The PDK used here is ASAP7 with modified .lib files: the timing, capacitance and power values were changed, while the .lef, .gds and wire RC files are unchanged. All results below are for the modified .lib, and differ from what the original PDK gives.

**src/rtl/gng_mc_if.sv**
```systemverilog
// gng_mc_if: control/data bundle for the multi-channel Gaussian noise generator.
//   master: drives ce, mode (and seed_* when GNG_MC_SEED_PORT_EN is defined),
//           receives valid_out, data_out.
//   slave : the generator side (gng_mc).
// Optional feature macro: GNG_MC_SEED_PORT_EN (adds the runtime seed write port).
interface gng_mc_if #(
    parameter int unsigned CHANNELS = 4
);
    localparam int unsigned CH_W = (CHANNELS > 1) ? $clog2(CHANNELS) : 1;

    logic                    ce;
    logic                    mode;
`ifdef GNG_MC_SEED_PORT_EN
    logic                    seed_we;
    logic [CH_W-1:0]         seed_ch;
    logic [1:0]              seed_sel;
    logic [63:0]             seed_data;
`endif
    logic                    valid_out;
    logic [16*CHANNELS-1:0]  data_out;

`ifdef GNG_MC_SEED_PORT_EN
    modport master (output ce, mode, seed_we, seed_ch, seed_sel, seed_data,
                    input  valid_out, data_out);
    modport slave  (input  ce, mode, seed_we, seed_ch, seed_sel, seed_data,
                    output valid_out, data_out);
`else
    modport master (output ce, mode, input  valid_out, data_out);
    modport slave  (input  ce, mode, output valid_out, data_out);
`endif
endinterface

```
**src/rtl/gng_mc.sv**
```systemverilog
// gng_mc: CHANNELS independent 64-bit combined Tausworthe URNGs, each followed by
// a 3-stage post-processing pipeline producing s<16,11> Gaussian (Irwin-Hall n=4)
// or raw uniform samples, selectable per sample by mode.
// Ports:
//   clk  - system clock
//   rst  - asynchronous active-high reset
//   bus  - gng_mc_if.slave: ce, mode, [seed_we, seed_ch, seed_sel, seed_data],
//          valid_out, data_out (channel c at [16c+15:16c])
// Optional feature macro: GNG_MC_SEED_PORT_EN (runtime per-channel seed reload).

// One channel: URNG state plus its sample pipeline.
module gng_mc_lane #(
    parameter logic [63:0] SEED1 = 64'h8000_0000_0000_0000,
    parameter logic [63:0] SEED2 = 64'h8000_0000_0000_0000,
    parameter logic [63:0] SEED3 = 64'h8000_0000_0000_0000
) (
    input  logic        clk,
    input  logic        rst,
    input  logic        ce_i,
    input  logic        ld_i,     // output register load (valid sample this edge)
    input  logic        mode_i,
    input  logic [2:0]  wr_i,     // seed write strobes for z3,z2,z1
    input  logic [63:0] wdata_i,
    output logic [15:0] data_o
);
    localparam logic [63:0] TOP = 64'h8000_0000_0000_0000;

    logic [63:0]        z1_q, z2_q, z3_q, z1_d, z2_d, z3_d;
    logic [63:0]        u_q;
    logic               m2_q, m3_q;
    logic [17:0]        s_q;
    logic [15:0]        raw_q, out_q, out_d;
    logic signed [18:0] x;
    logic signed [31:0] prod;
    logic               lane_unused;

    // URNG step; a seed write overrides the step for that register only.
    always_comb begin
        z1_d = z1_q;
        z2_d = z2_q;
        z3_d = z3_q;
        if (ce_i) begin
            z1_d = ((z1_q & ~64'h1)   << 10) ^ (((z1_q << 1)  ^ z1_q) >> 53);
            z2_d = ((z2_q & ~64'h1FF) << 5)  ^ (((z2_q << 24) ^ z2_q) >> 50);
            z3_d = ((z3_q & ~64'hFFF) << 29) ^ (((z3_q << 3)  ^ z3_q) >> 23);
        end
        // Bit 63 forced so the per-component minimum-value constraints always hold.
        if (wr_i[0]) z1_d = wdata_i | TOP;
        if (wr_i[1]) z2_d = wdata_i | TOP;
        if (wr_i[2]) z3_d = wdata_i | TOP;
    end

    // Centre the Irwin-Hall sum and scale; taking the top half of the product is
    // an arithmetic shift by 16, i.e. floor rounding.
    always_comb begin
        x     = $signed({1'b0, s_q}) - 19'sd131072;
        prod  = 32'(x) * 32'sd3547;
        out_d = m3_q ? raw_q : prod[31:16];
    end
    assign lane_unused = ^prod[15:0];

    always_ff @(posedge clk or posedge rst) begin
        if (rst) begin
            z1_q  <= SEED1;
            z2_q  <= SEED2;
            z3_q  <= SEED3;
            u_q   <= '0;
            m2_q  <= 1'b0;
            s_q   <= '0;
            raw_q <= '0;
            m3_q  <= 1'b0;
            out_q <= '0;
        end else begin
            z1_q <= z1_d;
            z2_q <= z2_d;
            z3_q <= z3_d;
            if (ce_i) begin
                u_q   <= z1_q ^ z2_q ^ z3_q;
                m2_q  <= mode_i;
                s_q   <= {2'b0, u_q[15:0]}  + {2'b0, u_q[31:16]} +
                         {2'b0, u_q[47:32]} + {2'b0, u_q[63:48]};
                raw_q <= u_q[15:0];
                m3_q  <= m2_q;
            end
            // Only valid samples reach the output, so fill garbage never shows.
            if (ld_i) out_q <= out_d;
        end
    end

    assign data_o = out_q;
endmodule

module gng_mc #(
    parameter int unsigned CHANNELS = 4,
    parameter logic [63:0] INIT_Z1  = 64'd5030521853213464767,
    parameter logic [63:0] INIT_Z2  = 64'd18445829279764255008,
    parameter logic [63:0] INIT_Z3  = 64'd18436106598722573559
) (
    input  logic     clk,
    input  logic     rst,
    gng_mc_if.slave  bus
);
    localparam int unsigned CH_W = (CHANNELS > 1) ? $clog2(CHANNELS) : 1;
    localparam logic [63:0] GOLD = 64'h9E3779B97F4A7C15;
    localparam logic [63:0] TOP  = 64'h8000_0000_0000_0000;

    logic [2:0]                  cnt_q;
    logic                        valid_q, ld;
    logic [CHANNELS-1:0][15:0]   dat;

    // Output loads on the same edges that raise valid_out.
    assign ld = bus.ce && (cnt_q >= 3'd3);

    always_ff @(posedge clk or posedge rst) begin
        if (rst) begin
            cnt_q   <= '0;
            valid_q <= 1'b0;
        end else begin
            valid_q <= ld;
            if (bus.ce && cnt_q != 3'd4) cnt_q <= cnt_q + 3'd1;
        end
    end

    for (genvar c = 0; c < CHANNELS; c++) begin : g_lane
        localparam logic [63:0] MIX = 64'(c) * GOLD;
        logic [2:0]  wr;
        logic [63:0] wd;
`ifdef GNG_MC_SEED_PORT_EN
        logic hit;
        // Out-of-range seed_ch values match no lane and are dropped.
        assign hit = bus.seed_we && (bus.seed_ch == CH_W'(c));
        assign wr  = {3{hit}} & {bus.seed_sel == 2'd3, bus.seed_sel == 2'd2,
                                 bus.seed_sel == 2'd1};
        assign wd  = bus.seed_data;
`else
        assign wr  = 3'b000;
        assign wd  = '0;
`endif
        gng_mc_lane #(
            .SEED1((INIT_Z1 ^ MIX) | TOP),
            .SEED2((INIT_Z2 ^ MIX) | TOP),
            .SEED3((INIT_Z3 ^ MIX) | TOP)
        ) u_lane (
            .clk    (clk),
            .rst    (rst),
            .ce_i   (bus.ce),
            .ld_i   (ld),
            .mode_i (bus.mode),
            .wr_i   (wr),
            .wdata_i(wd),
            .data_o (dat[c])
        );
    end

    assign bus.valid_out = valid_q;
    assign bus.data_out  = dat;
endmodule

```
**src/flat_wrapper.sv**
```systemverilog
// flat-port wrapper written by rule: the top's interface ports become plain ports
module gng_mc_flat 
#(
    parameter int unsigned CHANNELS = 4,
    parameter logic [63:0] INIT_Z1  = 64'd5030521853213464767,
    parameter logic [63:0] INIT_Z2  = 64'd18445829279764255008,
    parameter logic [63:0] INIT_Z3  = 64'd18436106598722573559
)
  (clk, rst, bus_ce, bus_mode, bus_valid_out, bus_data_out);
  gng_mc_if #(.CHANNELS(CHANNELS)) bus_i ();
  input  logic clk;
  input  logic rst;
  input wire logic [$bits(bus_i.ce)-1:0] bus_ce;
  input wire logic [$bits(bus_i.mode)-1:0] bus_mode;
  output wire logic [$bits(bus_i.valid_out)-1:0] bus_valid_out;
  output wire logic [$bits(bus_i.data_out)-1:0] bus_data_out;
  assign bus_i.ce = bus_ce;
  assign bus_i.mode = bus_mode;
  assign bus_valid_out = bus_i.valid_out;
  assign bus_data_out = bus_i.data_out;
  gng_mc #(.CHANNELS(CHANNELS), .INIT_Z1(INIT_Z1), .INIT_Z2(INIT_Z2), .INIT_Z3(INIT_Z3)) u_core (.clk(clk), .rst(rst), .bus(bus_i));
endmodule
```
**config.mk**
```make
export PLATFORM = asap7
export DESIGN_NAME = gng_mc_flat
export DESIGN_NICKNAME = d
export VERILOG_FILES = /design/src/rtl/gng_mc_if.sv /design/src/rtl/gng_mc.sv /design/src/flat_wrapper.sv
export SDC_FILE = /design/constraint.sdc
export NUM_CORES = 2
export LEC_CHECK = 0
export ABC_CLOCK_PERIOD_IN_PS = 10760
export BC_NLDM_LIB_FILES = /design/modified/asap7sc7p5t_AO_RVT_FF_nldm_211120.lib /design/modified/asap7sc7p5t_INVBUF_RVT_FF_nldm_220122.lib /design/modified/asap7sc7p5t_OA_RVT_FF_nldm_211120.lib /design/modified/asap7sc7p5t_SIMPLE_RVT_FF_nldm_211120.lib /design/modified/asap7sc7p5t_SEQ_RVT_FF_nldm_220123.lib
export BUFFER_PORTS_ARGS = -buffer_cell BUFx2_ASAP7_75t_R
export CORE_MARGIN = 1.5
export CORE_UTILIZATION = 60
export CORNER = BC
export DETAILED_ROUTE_END_ITERATION = 16
export PLACE_DENSITY_LB_ADDON = 0.25
export SLEW_MARGIN = 20
export SYNTH_ARGS = -nofsm -noshare
export SYNTH_HDL_FRONTEND = slang
export SYNTH_SLANG_ARGS = --single-unit
export TNS_END_PERCENT = 1
```
**constraint.sdc**
```tcl
# times in ps, capacitances in fF
create_clock -name clk -period 10760 [get_ports clk]
set_clock_uncertainty 10 [all_clocks]
set_input_delay 3228 -clock clk [delete_from_list [all_inputs] [get_ports clk]]
set_output_delay 3228 -clock clk [all_outputs]
set_load 10 [all_outputs]
```
**asap7_excerpts/config.mk**
```make
# Excerpt of asap7/config.mk
# A value set with ?= is a default, which the design's own settings replace.
export DONT_USE_CELLS          = *x1p*_ASAP7* *xp*_ASAP7*
export DONT_USE_CELLS          += SDF* ICG*
export MIN_ROUTING_LAYER       ?= M2
export MIN_CLK_ROUTING_LAYER   ?= M4
export MAX_ROUTING_LAYER       ?= M7
```
**asap7_excerpts/tech.lef**
```lef
# Excerpt of asap7/lef/asap7_tech_1x_201209.lef
LAYER M2
  TYPE ROUTING ;
  DIRECTION HORIZONTAL ;
  WIDTH 0.018 ;
  PITCH 0.045 0.036 ;
END M2
LAYER M3
  TYPE ROUTING ;
  DIRECTION VERTICAL ;
  PITCH 0.036 ;
  WIDTH 0.018 ;
END M3
LAYER M4
  TYPE ROUTING ;
  DIRECTION HORIZONTAL ;
  PITCH 0.048 ;
  WIDTH 0.024 ;
END M4
LAYER M5
  TYPE ROUTING ;
  DIRECTION VERTICAL ;
  PITCH 0.048 ;
  WIDTH 0.024 ;
END M5
LAYER M6
  TYPE ROUTING ;
  DIRECTION HORIZONTAL ;
  PITCH 0.064 ;
  WIDTH 0.032 ;
END M6
LAYER M7
  TYPE ROUTING ;
  DIRECTION VERTICAL ;
  PITCH 0.064 ;
  WIDTH 0.032 ;
  TYPE ROUTING ;
  DIRECTION VERTICAL ;
END M7
# Excerpt of asap7/lef/asap7sc7p5t_28_R_1x_220121a.lef
SITE asap7sc7p5t
  CLASS CORE ;
  SIZE 0.054 BY 0.270 ;
END asap7sc7p5t
```
**asap7_excerpts/setRC.tcl**
```tcl
# Excerpt of asap7/setRC.tcl
# kohm/um and fF/um, for estimates until the routed wires are extracted.
set_layer_rc -layer M2 -resistance 4.62311E-02 -capacitance 1.84542E-01
set_layer_rc -layer M3 -resistance 3.63251E-02 -capacitance 1.53955E-01
set_layer_rc -layer M4 -resistance 2.03083E-02 -capacitance 1.89434E-01
set_layer_rc -layer M5 -resistance 1.93005E-02 -capacitance 1.71593E-01
set_layer_rc -layer M6 -resistance 1.18619E-02 -capacitance 1.76146E-01
set_layer_rc -layer M7 -resistance 1.25311E-02 -capacitance 1.47030E-01
set_wire_rc -signal -resistance 3.23151E-02 -capacitance 1.73323E-01
set_wire_rc -clock -resistance 5.13971E-02 -capacitance 1.44549E-01
```
**asap7_excerpts/modified/cells.lib**
```liberty
/* modified .lib: these are not the original PDK's values */
/* Excerpt of the modified library that the flow read. Cells: for some kinds of gate, the type with
   the most total area after synthesis. Some cells of the worst setup path after synthesis are
   included. Delay tables are given for some arcs of that path, cut to the rows and columns near its
   slews and loads. Of an arc's conditions, only those that set its delay on the path are kept. The
   other tables are samples, cut to their first index points. All files have the units and
   conditions of the first. Other cells, attributes and tables are omitted. */
/* /design/modified/asap7sc7p5t_AO_RVT_FF_nldm_211120.lib (modified) */
library (asap7sc7p5t_AO_RVT_FF_nldm_211120) {
  delay_model : table_lookup;
  capacitive_load_unit (1,ff);
  leakage_power_unit : "1pW";
  time_unit : "1ps";
  voltage_unit : "1V";
  input_threshold_pct_fall : 50;
  input_threshold_pct_rise : 50;
  nom_voltage : 0.77;
  output_threshold_pct_fall : 50;
  output_threshold_pct_rise : 50;
  slew_lower_threshold_pct_fall : 10;
  slew_lower_threshold_pct_rise : 10;
  slew_upper_threshold_pct_fall : 90;
  slew_upper_threshold_pct_rise : 90;
  lu_table_template (delay_template_7x7_x1) {
    variable_1 : input_net_transition;
    variable_2 : total_output_net_capacitance;
  }
  cell (AO21x1_ASAP7_75t_R) {
    area : 0.08748;
    leakage_power () {
      value : 126.303;
    }
    pin (Y) {
      direction : output;
      function : "(A1 * A2) + (B)";
      timing () {
        related_pin : "A1";
        timing_sense : positive_unate;
        timing_type : combinational;
        cell_rise (delay_template_7x7_x1) {
          index_1 ("5, 10");
          index_2 ("0.72, 1.44");
          values ( \
            "11.6902, 13.8468", \
            "12.5226, 14.6827" \
          );
        }
      }
    }
    pin (A1) {
      direction : input;
      capacitance : 0.452606;
      rise_capacitance : 0.452606;
      fall_capacitance : 0.446466;
    }
    pin (A2) {
      direction : input;
      capacitance : 0.462946;
      rise_capacitance : 0.462946;
      fall_capacitance : 0.462821;
    }
    pin (B) {
      direction : input;
      capacitance : 0.463158;
      rise_capacitance : 0.457577;
      fall_capacitance : 0.463158;
    }
  }
}
/* /design/modified/asap7sc7p5t_INVBUF_RVT_FF_nldm_220122.lib (modified) */
library (asap7sc7p5t_INVBUF_RVT_FF_nldm_211120) {
  lu_table_template (delay_template_7x7_x1) {
    variable_1 : input_net_transition;
    variable_2 : total_output_net_capacitance;
  }
  cell (BUFx2_ASAP7_75t_R) {
    area : 0.0729;
    leakage_power () {
      value : 94.8067;
    }
    pin (Y) {
      direction : output;
      function : "A";
      timing () {
        related_pin : "A";
        timing_sense : positive_unate;
        timing_type : combinational;
        cell_rise (delay_template_7x7_x1) {
          index_1 ("5, 10, 20");
          index_2 ("1.44, 2.88, 5.76");
          values ( \
            "15.3996, 18.175, 23.0963", \
            "17.25, 20.0183, 24.9426", \
            "20.5292, 23.2802, 28.1921" \
          );
        }
        cell_fall (delay_template_7x7_x1) {
          index_1 ("20, 40");
          index_2 ("2.88, 5.76, 11.52");
          values ( \
            "24.4553, 29.002, 37.2792", \
            "30.316, 35.0177, 43.4036" \
          );
        }
      }
    }
    pin (A) {
      direction : input;
      capacitance : 0.565501;
      rise_capacitance : 0.565501;
      fall_capacitance : 0.565172;
    }
  }
  cell (INVx1_ASAP7_75t_R) {
    area : 0.04374;
    leakage_power () {
      value : 41.4226;
    }
    pin (Y) {
      direction : output;
      function : "!A";
      timing () {
        related_pin : "A";
        timing_sense : negative_unate;
        timing_type : combinational;
        cell_fall (delay_template_7x7_x1) {
          index_1 ("10, 20, 40");
          index_2 ("0.72, 1.44, 2.88");
          values ( \
            "8.09729, 10.8733, 15.5765", \
            "10.1947, 13.9195, 19.6717", \
            "12.8109, 17.8329, 25.6112" \
          );
        }
      }
    }
    pin (A) {
      direction : input;
      capacitance : 0.690553;
      rise_capacitance : 0.690515;
      fall_capacitance : 0.690553;
    }
  }
}
/* /design/modified/asap7sc7p5t_OA_RVT_FF_nldm_211120.lib (modified) */
library (asap7sc7p5t_OA_RVT_FF_nldm_211120) {
  lu_table_template (delay_template_7x7_x1) {
    variable_1 : input_net_transition;
    variable_2 : total_output_net_capacitance;
  }
  power_lut_template (power_template_7x7_x1) {
    variable_1 : input_transition_time;
    variable_2 : total_output_net_capacitance;
  }
  cell (OA21x2_ASAP7_75t_R) {
    area : 0.10206;
    leakage_power () {
      value : 146.807;
    }
    pin (Y) {
      direction : output;
      function : "(A1 * B) + (A2 * B)";
      timing () {
        related_pin : "B";
        timing_sense : positive_unate;
        timing_type : combinational;
        when : "(A1 * !A2)";
        cell_rise (delay_template_7x7_x1) {
          index_1 ("5, 10, 20, 40");
          index_2 ("1.44, 2.88");
          values ( \
            "13.3009, 15.3926", \
            "14.0537, 16.1442", \
            "15.5239, 17.6114", \
            "17.8047, 19.9466" \
          );
        }
      }
      internal_power () {
        related_pin : "B";
        when : "(!A1 * A2)";
        rise_power (power_template_7x7_x1) {
          index_1 ("5, 10, 20");
          index_2 ("1.44, 2.88, 5.76");
          values ( \
            "0.203412, 0.212825, 0.223315", \
            "0.197885, 0.206673, 0.217721", \
            "0.193429, 0.199718, 0.203592" \
          );
        }
      }
    }
    pin (A1) {
      direction : input;
      capacitance : 0.624541;
      rise_capacitance : 0.616221;
      fall_capacitance : 0.624541;
    }
    pin (A2) {
      direction : input;
      capacitance : 0.654975;
      rise_capacitance : 0.654975;
      fall_capacitance : 0.654905;
    }
    pin (B) {
      direction : input;
      capacitance : 0.642684;
      rise_capacitance : 0.642684;
      fall_capacitance : 0.635545;
    }
  }
}
/* /design/modified/asap7sc7p5t_SIMPLE_RVT_FF_nldm_211120.lib (modified) */
library (asap7sc7p5t_SIMPLE_RVT_FF_nldm_250407) {
  lu_table_template (delay_template_7x7) {
    variable_1 : input_net_transition;
    variable_2 : total_output_net_capacitance;
  }
  power_lut_template (power_template_7x7) {
    variable_1 : input_transition_time;
    variable_2 : total_output_net_capacitance;
  }
  cell (AND2x2_ASAP7_75t_R) {
    area : 0.08748;
    cell_leakage_power : 135.256;
    leakage_power () {
      value : 135.256;
    }
    pin (Y) {
      direction : output;
      function : "(A * B)";
      timing () {
        related_pin : "A";
        timing_sense : positive_unate;
        timing_type : combinational;
        cell_rise (delay_template_7x7) {
          index_1 ("5, 10");
          index_2 ("1.44, 2.88");
          values ( \
            "20.0839, 23.5229", \
            "21.4245, 24.8602" \
          );
        }
      }
    }
    pin (A) {
      direction : input;
      capacitance : 0.503319;
      rise_capacitance : 0.503319;
      fall_capacitance : 0.49327;
    }
    pin (B) {
      direction : input;
      capacitance : 0.51354;
      rise_capacitance : 0.512764;
      fall_capacitance : 0.51354;
    }
  }
  cell (FAx1_ASAP7_75t_R) {
    area : 0.20412;
    cell_leakage_power : 138.159;
    leakage_power () {
      value : 138.159;
    }
    pin (CON) {
      direction : output;
      function : "(!A * !B) + (!A * !CI) + (!B * !CI)";
      timing () {
        related_pin : "A";
        timing_sense : negative_unate;
        timing_type : combinational;
        cell_rise (delay_template_7x7) {
          index_1 ("5, 10, 20");
          index_2 ("0.72, 1.44");
          values ( \
            "16.5744, 21.0347", \
            "18.1725, 22.6477", \
            "21.0958, 25.5708" \
          );
        }
      }
    }
    pin (SN) {
      direction : output;
      function : "(A * B * !CI) + (A * !B * CI) + (!A * B * CI) + (!A * !B * !CI)";
    }
    pin (A) {
      direction : input;
      capacitance : 2.14544;
      rise_capacitance : 2.14544;
      fall_capacitance : 2.14347;
    }
    pin (B) {
      direction : input;
      capacitance : 2.35408;
      rise_capacitance : 2.35065;
      fall_capacitance : 2.35408;
    }
    pin (CI) {
      direction : input;
      capacitance : 1.73385;
      rise_capacitance : 1.73149;
      fall_capacitance : 1.73385;
    }
  }
  cell (NAND2x1_ASAP7_75t_R) {
    area : 0.08748;
    cell_leakage_power : 118.297;
    leakage_power () {
      value : 118.297;
    }
    pin (Y) {
      direction : output;
      function : "(!A) + (!B)";
      timing () {
        related_pin : "A";
        timing_sense : negative_unate;
        timing_type : combinational;
        cell_rise (delay_template_7x7) {
          index_1 ("20, 40");
          index_2 ("0.72, 1.44");
          values ( \
            "13.5237, 16.16", \
            "18.1418, 21.5299" \
          );
        }
      }
    }
    pin (A) {
      direction : input;
      capacitance : 1.11135;
      rise_capacitance : 1.11135;
      fall_capacitance : 1.07667;
    }
    pin (B) {
      direction : input;
      capacitance : 1.11297;
      rise_capacitance : 1.11131;
      fall_capacitance : 1.11297;
    }
  }
  cell (NOR2x1_ASAP7_75t_R) {
    area : 0.08748;
    cell_leakage_power : 40.8269;
    leakage_power () {
      value : 40.8269;
    }
    pin (Y) {
      direction : output;
      function : "(!A * !B)";
      timing () {
        related_pin : "A";
        timing_sense : negative_unate;
        timing_type : combinational;
        cell_rise (delay_template_7x7) {
          index_1 ("5, 10, 20");
          index_2 ("0.72, 1.44, 2.88");
          values ( \
            "5.14832, 6.5817, 9.3852", \
            "6.07307, 7.5522, 10.3697", \
            "7.26445, 9.02797, 12.1587" \
          );
        }
      }
    }
    pin (A) {
      direction : input;
      capacitance : 1.05676;
      rise_capacitance : 1.02117;
      fall_capacitance : 1.05676;
    }
    pin (B) {
      direction : input;
      capacitance : 1.07106;
      rise_capacitance : 1.07106;
      fall_capacitance : 1.06916;
    }
  }
  cell (OR2x2_ASAP7_75t_R) {
    area : 0.08748;
    cell_leakage_power : 194.374;
    leakage_power () {
      value : 194.374;
    }
    pin (Y) {
      direction : output;
      function : "(A) + (B)";
      timing () {
        related_pin : "A";
        timing_sense : positive_unate;
        timing_type : combinational;
        cell_rise (delay_template_7x7) {
          index_1 ("5, 10");
          index_2 ("1.44, 2.88");
          values ( \
            "19.5687, 22.7954", \
            "21.7068, 24.9252" \
          );
        }
      }
    }
    pin (A) {
      direction : input;
      capacitance : 0.539672;
      rise_capacitance : 0.52782;
      fall_capacitance : 0.539672;
    }
    pin (B) {
      direction : input;
      capacitance : 0.537719;
      rise_capacitance : 0.537719;
      fall_capacitance : 0.537183;
    }
  }
  cell (TIEHIx1_ASAP7_75t_R) {
    area : 0.04374;
    cell_leakage_power : 1.19349;
    leakage_power () {
      value : 1.19349;
    }
    pin (H) {
      direction : output;
      function : "1";
    }
  }
  cell (XNOR2x2_ASAP7_75t_R) {
    area : 0.16038;
    cell_leakage_power : 242.353;
    leakage_power () {
      value : 242.353;
    }
    pin (Y) {
      direction : output;
      function : "(A * B) + (!A * !B)";
      timing () {
        related_pin : "A";
        timing_sense : non_unate;
        timing_type : combinational;
        cell_rise (delay_template_7x7) {
          index_1 ("5, 10, 20");
          index_2 ("1.44, 2.88, 5.76");
          values ( \
            "17.4177, 19.3223, 22.7417", \
            "18.3882, 20.2973, 23.7134", \
            "20.0868, 21.9936, 25.4184" \
          );
        }
      }
      internal_power () {
        related_pin : "B";
        rise_power (power_template_7x7) {
          index_1 ("5, 10");
          index_2 ("1.44, 2.88");
          values ( \
            "1.6272, 1.65288", \
            "1.61166, 1.6358" \
          );
        }
      }
    }
    pin (A) {
      direction : input;
      capacitance : 1.01731;
      rise_capacitance : 1.01128;
      fall_capacitance : 1.01731;
    }
    pin (B) {
      direction : input;
      capacitance : 0.95348;
      rise_capacitance : 0.95348;
      fall_capacitance : 0.863124;
    }
  }
}
/* /design/modified/asap7sc7p5t_SEQ_RVT_FF_nldm_220123.lib (modified) */
library (asap7sc7p5t_SEQ_RVT_FF_nldm_220123) {
  lu_table_template (delay_template_7x7) {
    variable_1 : input_net_transition;
    variable_2 : total_output_net_capacitance;
  }
  power_lut_template (passive_power_template_7x1) {
    variable_1 : input_transition_time;
  }
  cell (DFFASRHQNx1_ASAP7_75t_R) {
    area : 0.37908;
    leakage_power () {
      value : 196.391;
    }
    pin (QN) {
      direction : output;
      function : "IQN";
      timing () {
        related_pin : "CLK";
        timing_sense : non_unate;
        timing_type : rising_edge;
        cell_rise (delay_template_7x7) {
          index_1 ("5, 10");
          index_2 ("0.72, 1.44, 2.88");
          values ( \
            "41.7466, 45.7377, 52.3251", \
            "43.4587, 47.4611, 54.0517" \
          );
        }
      }
    }
    pin (CLK) {
      direction : input;
      capacitance : 0.513215;
      rise_capacitance : 0.513215;
      fall_capacitance : 0.513017;
      internal_power () {
        when : "(!D * !RESETN * !SETN * !QN)";
        rise_power (passive_power_template_7x1) {
          index_1 ("5, 10, 20");
          values ( \
            "0.28767, 0.283508, 0.279476" \
          );
        }
      }
    }
    pin (D) {
      direction : input;
      capacitance : 0.635898;
      rise_capacitance : 0.635898;
      fall_capacitance : 0.632921;
    }
    pin (RESETN) {
      direction : input;
      capacitance : 0.818967;
      rise_capacitance : 0.818967;
      fall_capacitance : 0.816309;
    }
    pin (SETN) {
      direction : input;
      capacitance : 1.18775;
      rise_capacitance : 1.18535;
      fall_capacitance : 1.18775;
    }
    ff (IQN,IQNN) {
      clear : "!SETN";
      clocked_on : "CLK";
      next_state : "!D";
      preset : "!RESETN";
    }
  }
}
```
(results with the modified .lib)
Use of the excerpt's cells after synthesis
Instances and area: DFFASRHQNx1 (count 1230, area 466.268 um^2); XNOR2x2 (count 1025, area 164.390 um^2); OA21x2 (count 1218, area 124.309 um^2); NAND2x1 (count 1271, area 111.187 um^2); FAx1 (count 515, area 105.122 um^2); INVx1 (count 1482, area 64.823 um^2); BUFx2 (count 410, area 29.889 um^2); AO21x1 (count 157, area 13.734 um^2); AND2x2 (count 152, area 13.297 um^2); OR2x2 (count 151, area 13.209 um^2); NOR2x1 (count 130, area 11.372 um^2); TIEHIx1 (count 1, area 0.044 um^2); types not in the excerpt (34) (count 889, area 119.381 um^2); total (count 8631, area 1237.026 um^2).

Cell delays on the worst setup path before layout
OpenSTA, ideal clock, no wires.

Kind: input-to-reg. Arrival at the input port: 3228.0 ps.

Arcs: BUFx2 (timing arc A -> Y, edge in and out rise -> rise, input transition 0.0 ps, load capacitance 4.08 fF, cell delay 18.4 ps, output arrival 3246.4 ps); INVx1 (timing arc A -> Y, edge in and out rise -> fall, input transition 18.1 ps, load capacitance 2.83 fF, cell delay 18.7 ps, output arrival 3265.1 ps); BUFx2 (timing arc A -> Y, edge in and out fall -> fall, input transition 24.1 ps, load capacitance 5.65 fF, cell delay 30.0 ps, output arrival 3295.1 ps); BUFx2 (timing arc A -> Y, edge in and out fall -> fall, input transition 20.8 ps, load capacitance 5.65 fF, cell delay 29.1 ps, output arrival 3324.2 ps); BUFx2 (timing arc A -> Y, edge in and out fall -> fall, input transition 20.7 ps, load capacitance 10.77 fF, cell delay 36.4 ps, output arrival 3360.6 ps); NAND2x1 (timing arc A -> Y, edge in and out fall -> rise, input transition 35.4 ps, load capacitance 0.64 fF, cell delay 16.7 ps, output arrival 3377.3 ps); OA21x2 (timing arc B -> Y, edge in and out rise -> rise, input transition 17.2 ps, load capacitance 0.64 fF, cell delay 13.9 ps, output arrival 3391.3 ps).

Arrival: 3391.3 ps. Data required time: 10733.5 ps. Path slack: 7342.2 ps.

(results with the modified .lib)
==> results.sh <==
export IMPL_outcome="finished, final reports clean"
export IMPL_grt_pass1_vias=66481
export IMPL_wl_m3_mm=11.96
export IMPL_synth_distinct_cells=46
export IMPL_worstMarginPinSlew_ps=287.1
export IMPL_clk_path_buf_depth=3
export IMPL_cp_start_kind="input pin"
export IMPL_synthFlopType="DFFASRHQNx1"
export IMPL_yosysMostFrequentCell="INVx1"
export IMPL_cts_sink_count=1230
export IMPL_die_w_um=48.41
export IMPL_wl_m4_mm=2.861
export IMPL_rsz0062_at_grt="no"
export IMPL_cts_made_buffers=69
export IMPL_syn_inst=8631
export IMPL_fmax_mhz=268.2
export IMPL_drc=0
export IMPL_hold_class="flop to flop"
export IMPL_dpl_cell_area_um2=1284
export IMPL_core_area_um2=2045
export IMPL_synth_top_cells_by_count="1482 x INVx1, 1271 x NAND2x1, 1230 x DFFASRHQNx1, 1218 x OA21x2, 1025 x XNOR2x2"
export IMPL_path_class="input pin to flop"
export IMPL_crit_fanout=104
export IMPL_placed_cells=9984
export IMPL_clk_latency_ps=97
export IMPL_overflow=0
export IMPL_fin_crit_ps=3729
export IMPL_nets=10167
export IMPL_dieArea_um2=2343
export IMPL_area_growth_pct=7.269
export IMPL_drive_above_1_share_pct=34.60
export IMPL_slew_headroom_pct=10.29
export IMPL_finalNonFillerCells=10117
export IMPL_drt_iter0_markers=2305
export IMPL_reg2reg_slack_ps=9969
export IMPL_fillers=9980
export IMPL_cts_root_buf="BUFx16f"
export IMPL_synthArstFlopShare_pct=100.0
export IMPL_cts_hold_buf=0
export IMPL_setup_viol=0
export IMPL_detail_route_wl_per_cell_um=2.333
export IMPL_ctsResizeCount=0
export IMPL_cts_setup_buffers=0
export IMPL_synth_area_leaders="DFFASRHQNx1 38%, XNOR2x2 13%, OA21x2 10%, NAND2x1 9.0%, FAx1 8.5%"
export IMPL_finalCritPeriodShare_pct=34.66
export IMPL_required_ps=10819
export IMPL_via_count=74081
export IMPL_top_level_ports=69
export IMPL_slew_violations=0
export IMPL_syn_avg_cell_area_um2=0.1433
export IMPL_gp_congestion=0.6012
export IMPL_ant_nets=0
export IMPL_synth_top_cell_by_area="DFFASRHQNx1"
export IMPL_port_buffers=68
export IMPL_worst_r2r_path_depth=18
export IMPL_grt_pass1_wl_mm=36.88
export IMPL_crit_arrival_ps=3788
export IMPL_hold_ws_ps=28.54
export IMPL_htreeDepth=3
export IMPL_syn_area_um2=1237
export IMPL_grt_max_degree=132
export IMPL_cap_violations=0
export IMPL_timing_rr_start="u_core.g_lane[1].u_lane.s_q[15]$_DFFE_PP0P_"
export IMPL_num_rows=167
export IMPL_synth_top_cell_area_share_pct=37.69
export IMPL_final_setup_tns_ps=0
export IMPL_cts_tree="done"
export IMPL_grt_use_total_pct=12.14
export IMPL_routed_wl_mm=23.60
export IMPL_crit_path_start="bus_ce"
export IMPL_end_kind="flop"
export IMPL_r2r_end="u_core.g_lane[1].u_lane.data_o[12]$_DFFE_PP0P_"
export IMPL_yosys_warnings=1
export IMPL_start_util_pct=60.48
export IMPL_drt_m2_wl_mm=8.516
export IMPL_crit_path_end="u_core.g_lane[3].u_lane.s_q[5]$_DFFE_PP0P_"
export IMPL_die_y_um=48.41
export IMPL_final_cell_area_um2=1327
export IMPL_cts_clk_slew_worst_paths_ps=19
export IMPL_via_per_inst=7.322
export IMPL_antenna_diode_count=0
export IMPL_hpwl_mm=18.33
export IMPL_synth_seq_cells=1230
export IMPL_yosysSeqAreaShare_pct=37.69
export IMPL_final_hold_viol_count=0
export IMPL_drtPass1Iterations=4
-- placed cells by master (no fill, tap or decap), drive strengths merged, types with 151 or more instances in the layout --
cell       synthesis  routed
BUF              414     231
INV             1483    1497
AND2             153     153
OA21            1218    1218
MAJ              164     164
XOR2             285     285
FA               515     515
NAND2           1271    1271
DFFASRHQN       1230    1230
TIEHI              1    1230
XNOR2           1025    1025
OR2              151     151
AO21             157     157
-- layer usage --
metal	track usage [%]	vias up	part of all wire [%]
M6	0	0	0
M5	1.244	0	1.1
M3	24.57	4460	51
M1	-	26074	-
M7	0	-	0
M4	2.100	222	12
M2	31.71	43325	36
-- worst max-delay path, stage by stage --
cell,delay (ps)
BUFx8,24
INVx3,51
BUFx16f,41
BUFx6f,34
BUFx16f,46
BUFx3,65
BUFx6f,68
NAND2x1,41
OA21x2,17
-- logic make-up after synthesis --
group	after synthesis	share of synthesized area (%)
AND/OR/NAND/NOR	1871	13.33
other	1	0.003536
XOR/XNOR	1310	16.98
flip-flops	1230	37.69
AO/OA/AOI/OAI	1643	14.05
buffers and inverters	1897	7.699
adder cells (fa/ha/maj)	679	10.24
-- layout make-up --
type	instances	area (um^2)	area share, %
flip-flops and latches	1230	466.3	35.14
tie cells	1230	53.80	4.054
clock inverters	22	3.791	0.2857
repair buffers	131	15.24	1.148
clock buffers	100	35.15	2.649
multi-input cells	5503	675.5	50.91
inverters	1483	64.97	4.896
well taps	418	12.19	0.9186
-- per-stage QoR --
stage / worst slack (ps) / util (%)
floorplan: 2357 / -
global placement: 6884 / 62.75
detailed placement: 7014 / 62.80
CTS: 7119 / 64.71
global route: 7048 / 64.88
finish: 7031 / 64.88
-- how the worst min path moves through the flow --
stage | start | to | slack [ps] | cells after the start
2_1_floorplan | u_core.g_lane[2].u_lane.data_o[8]$_DFFE_PP0P_ | u_core.g_lane[2].u_lane.data_o[8]$_DFFE_PP0P_ | 29 | 1
3_3_place_gp | u_core.g_lane[2].u_lane.data_o[8]$_DFFE_PP0P_ | u_core.g_lane[2].u_lane.data_o[8]$_DFFE_PP0P_ | 31 | 1
3_5_place_dp | u_core.g_lane[2].u_lane.data_o[8]$_DFFE_PP0P_ | u_core.g_lane[2].u_lane.data_o[8]$_DFFE_PP0P_ | 31 | 1
4_1_cts | u_core.g_lane[2].u_lane.z2_q[47]$_DFFE_PP0P_ | u_core.g_lane[2].u_lane.z2_q[52]$_DFFE_PP1P_ | 29 | 2
5_1_grt | u_core.g_lane[2].u_lane.z2_q[11]$_DFFE_PP1P_ | u_core.g_lane[2].u_lane.z2_q[16]$_DFFE_PP1P_ | 32 | 2
6_report | u_core.g_lane[2].u_lane.z2_q[47]$_DFFE_PP0P_ | u_core.g_lane[2].u_lane.z2_q[52]$_DFFE_PP1P_ | 29 | 2
-- state kept, by name, summed over array words and instances, names as in the netlist, 3 cells and up --
| signal | cells |
|---|---|
| u_core.g_lane.u_lane.s_q | 72 |
| u_core.g_lane.u_lane.z1_q | 256 |
| u_core.g_lane.u_lane.u_q | 256 |
| u_core.g_lane.u_lane.z2_q | 256 |
| u_core.cnt_q | 3 |
| u_core.g_lane.u_lane.z3_q | 256 |
| u_core.g_lane.u_lane.data_o | 64 |
| u_core.g_lane.u_lane.raw_q | 64 |
Power is not shown: default switching activity piles up to over one toggle a cycle in this logic, so the estimate is an artifact.
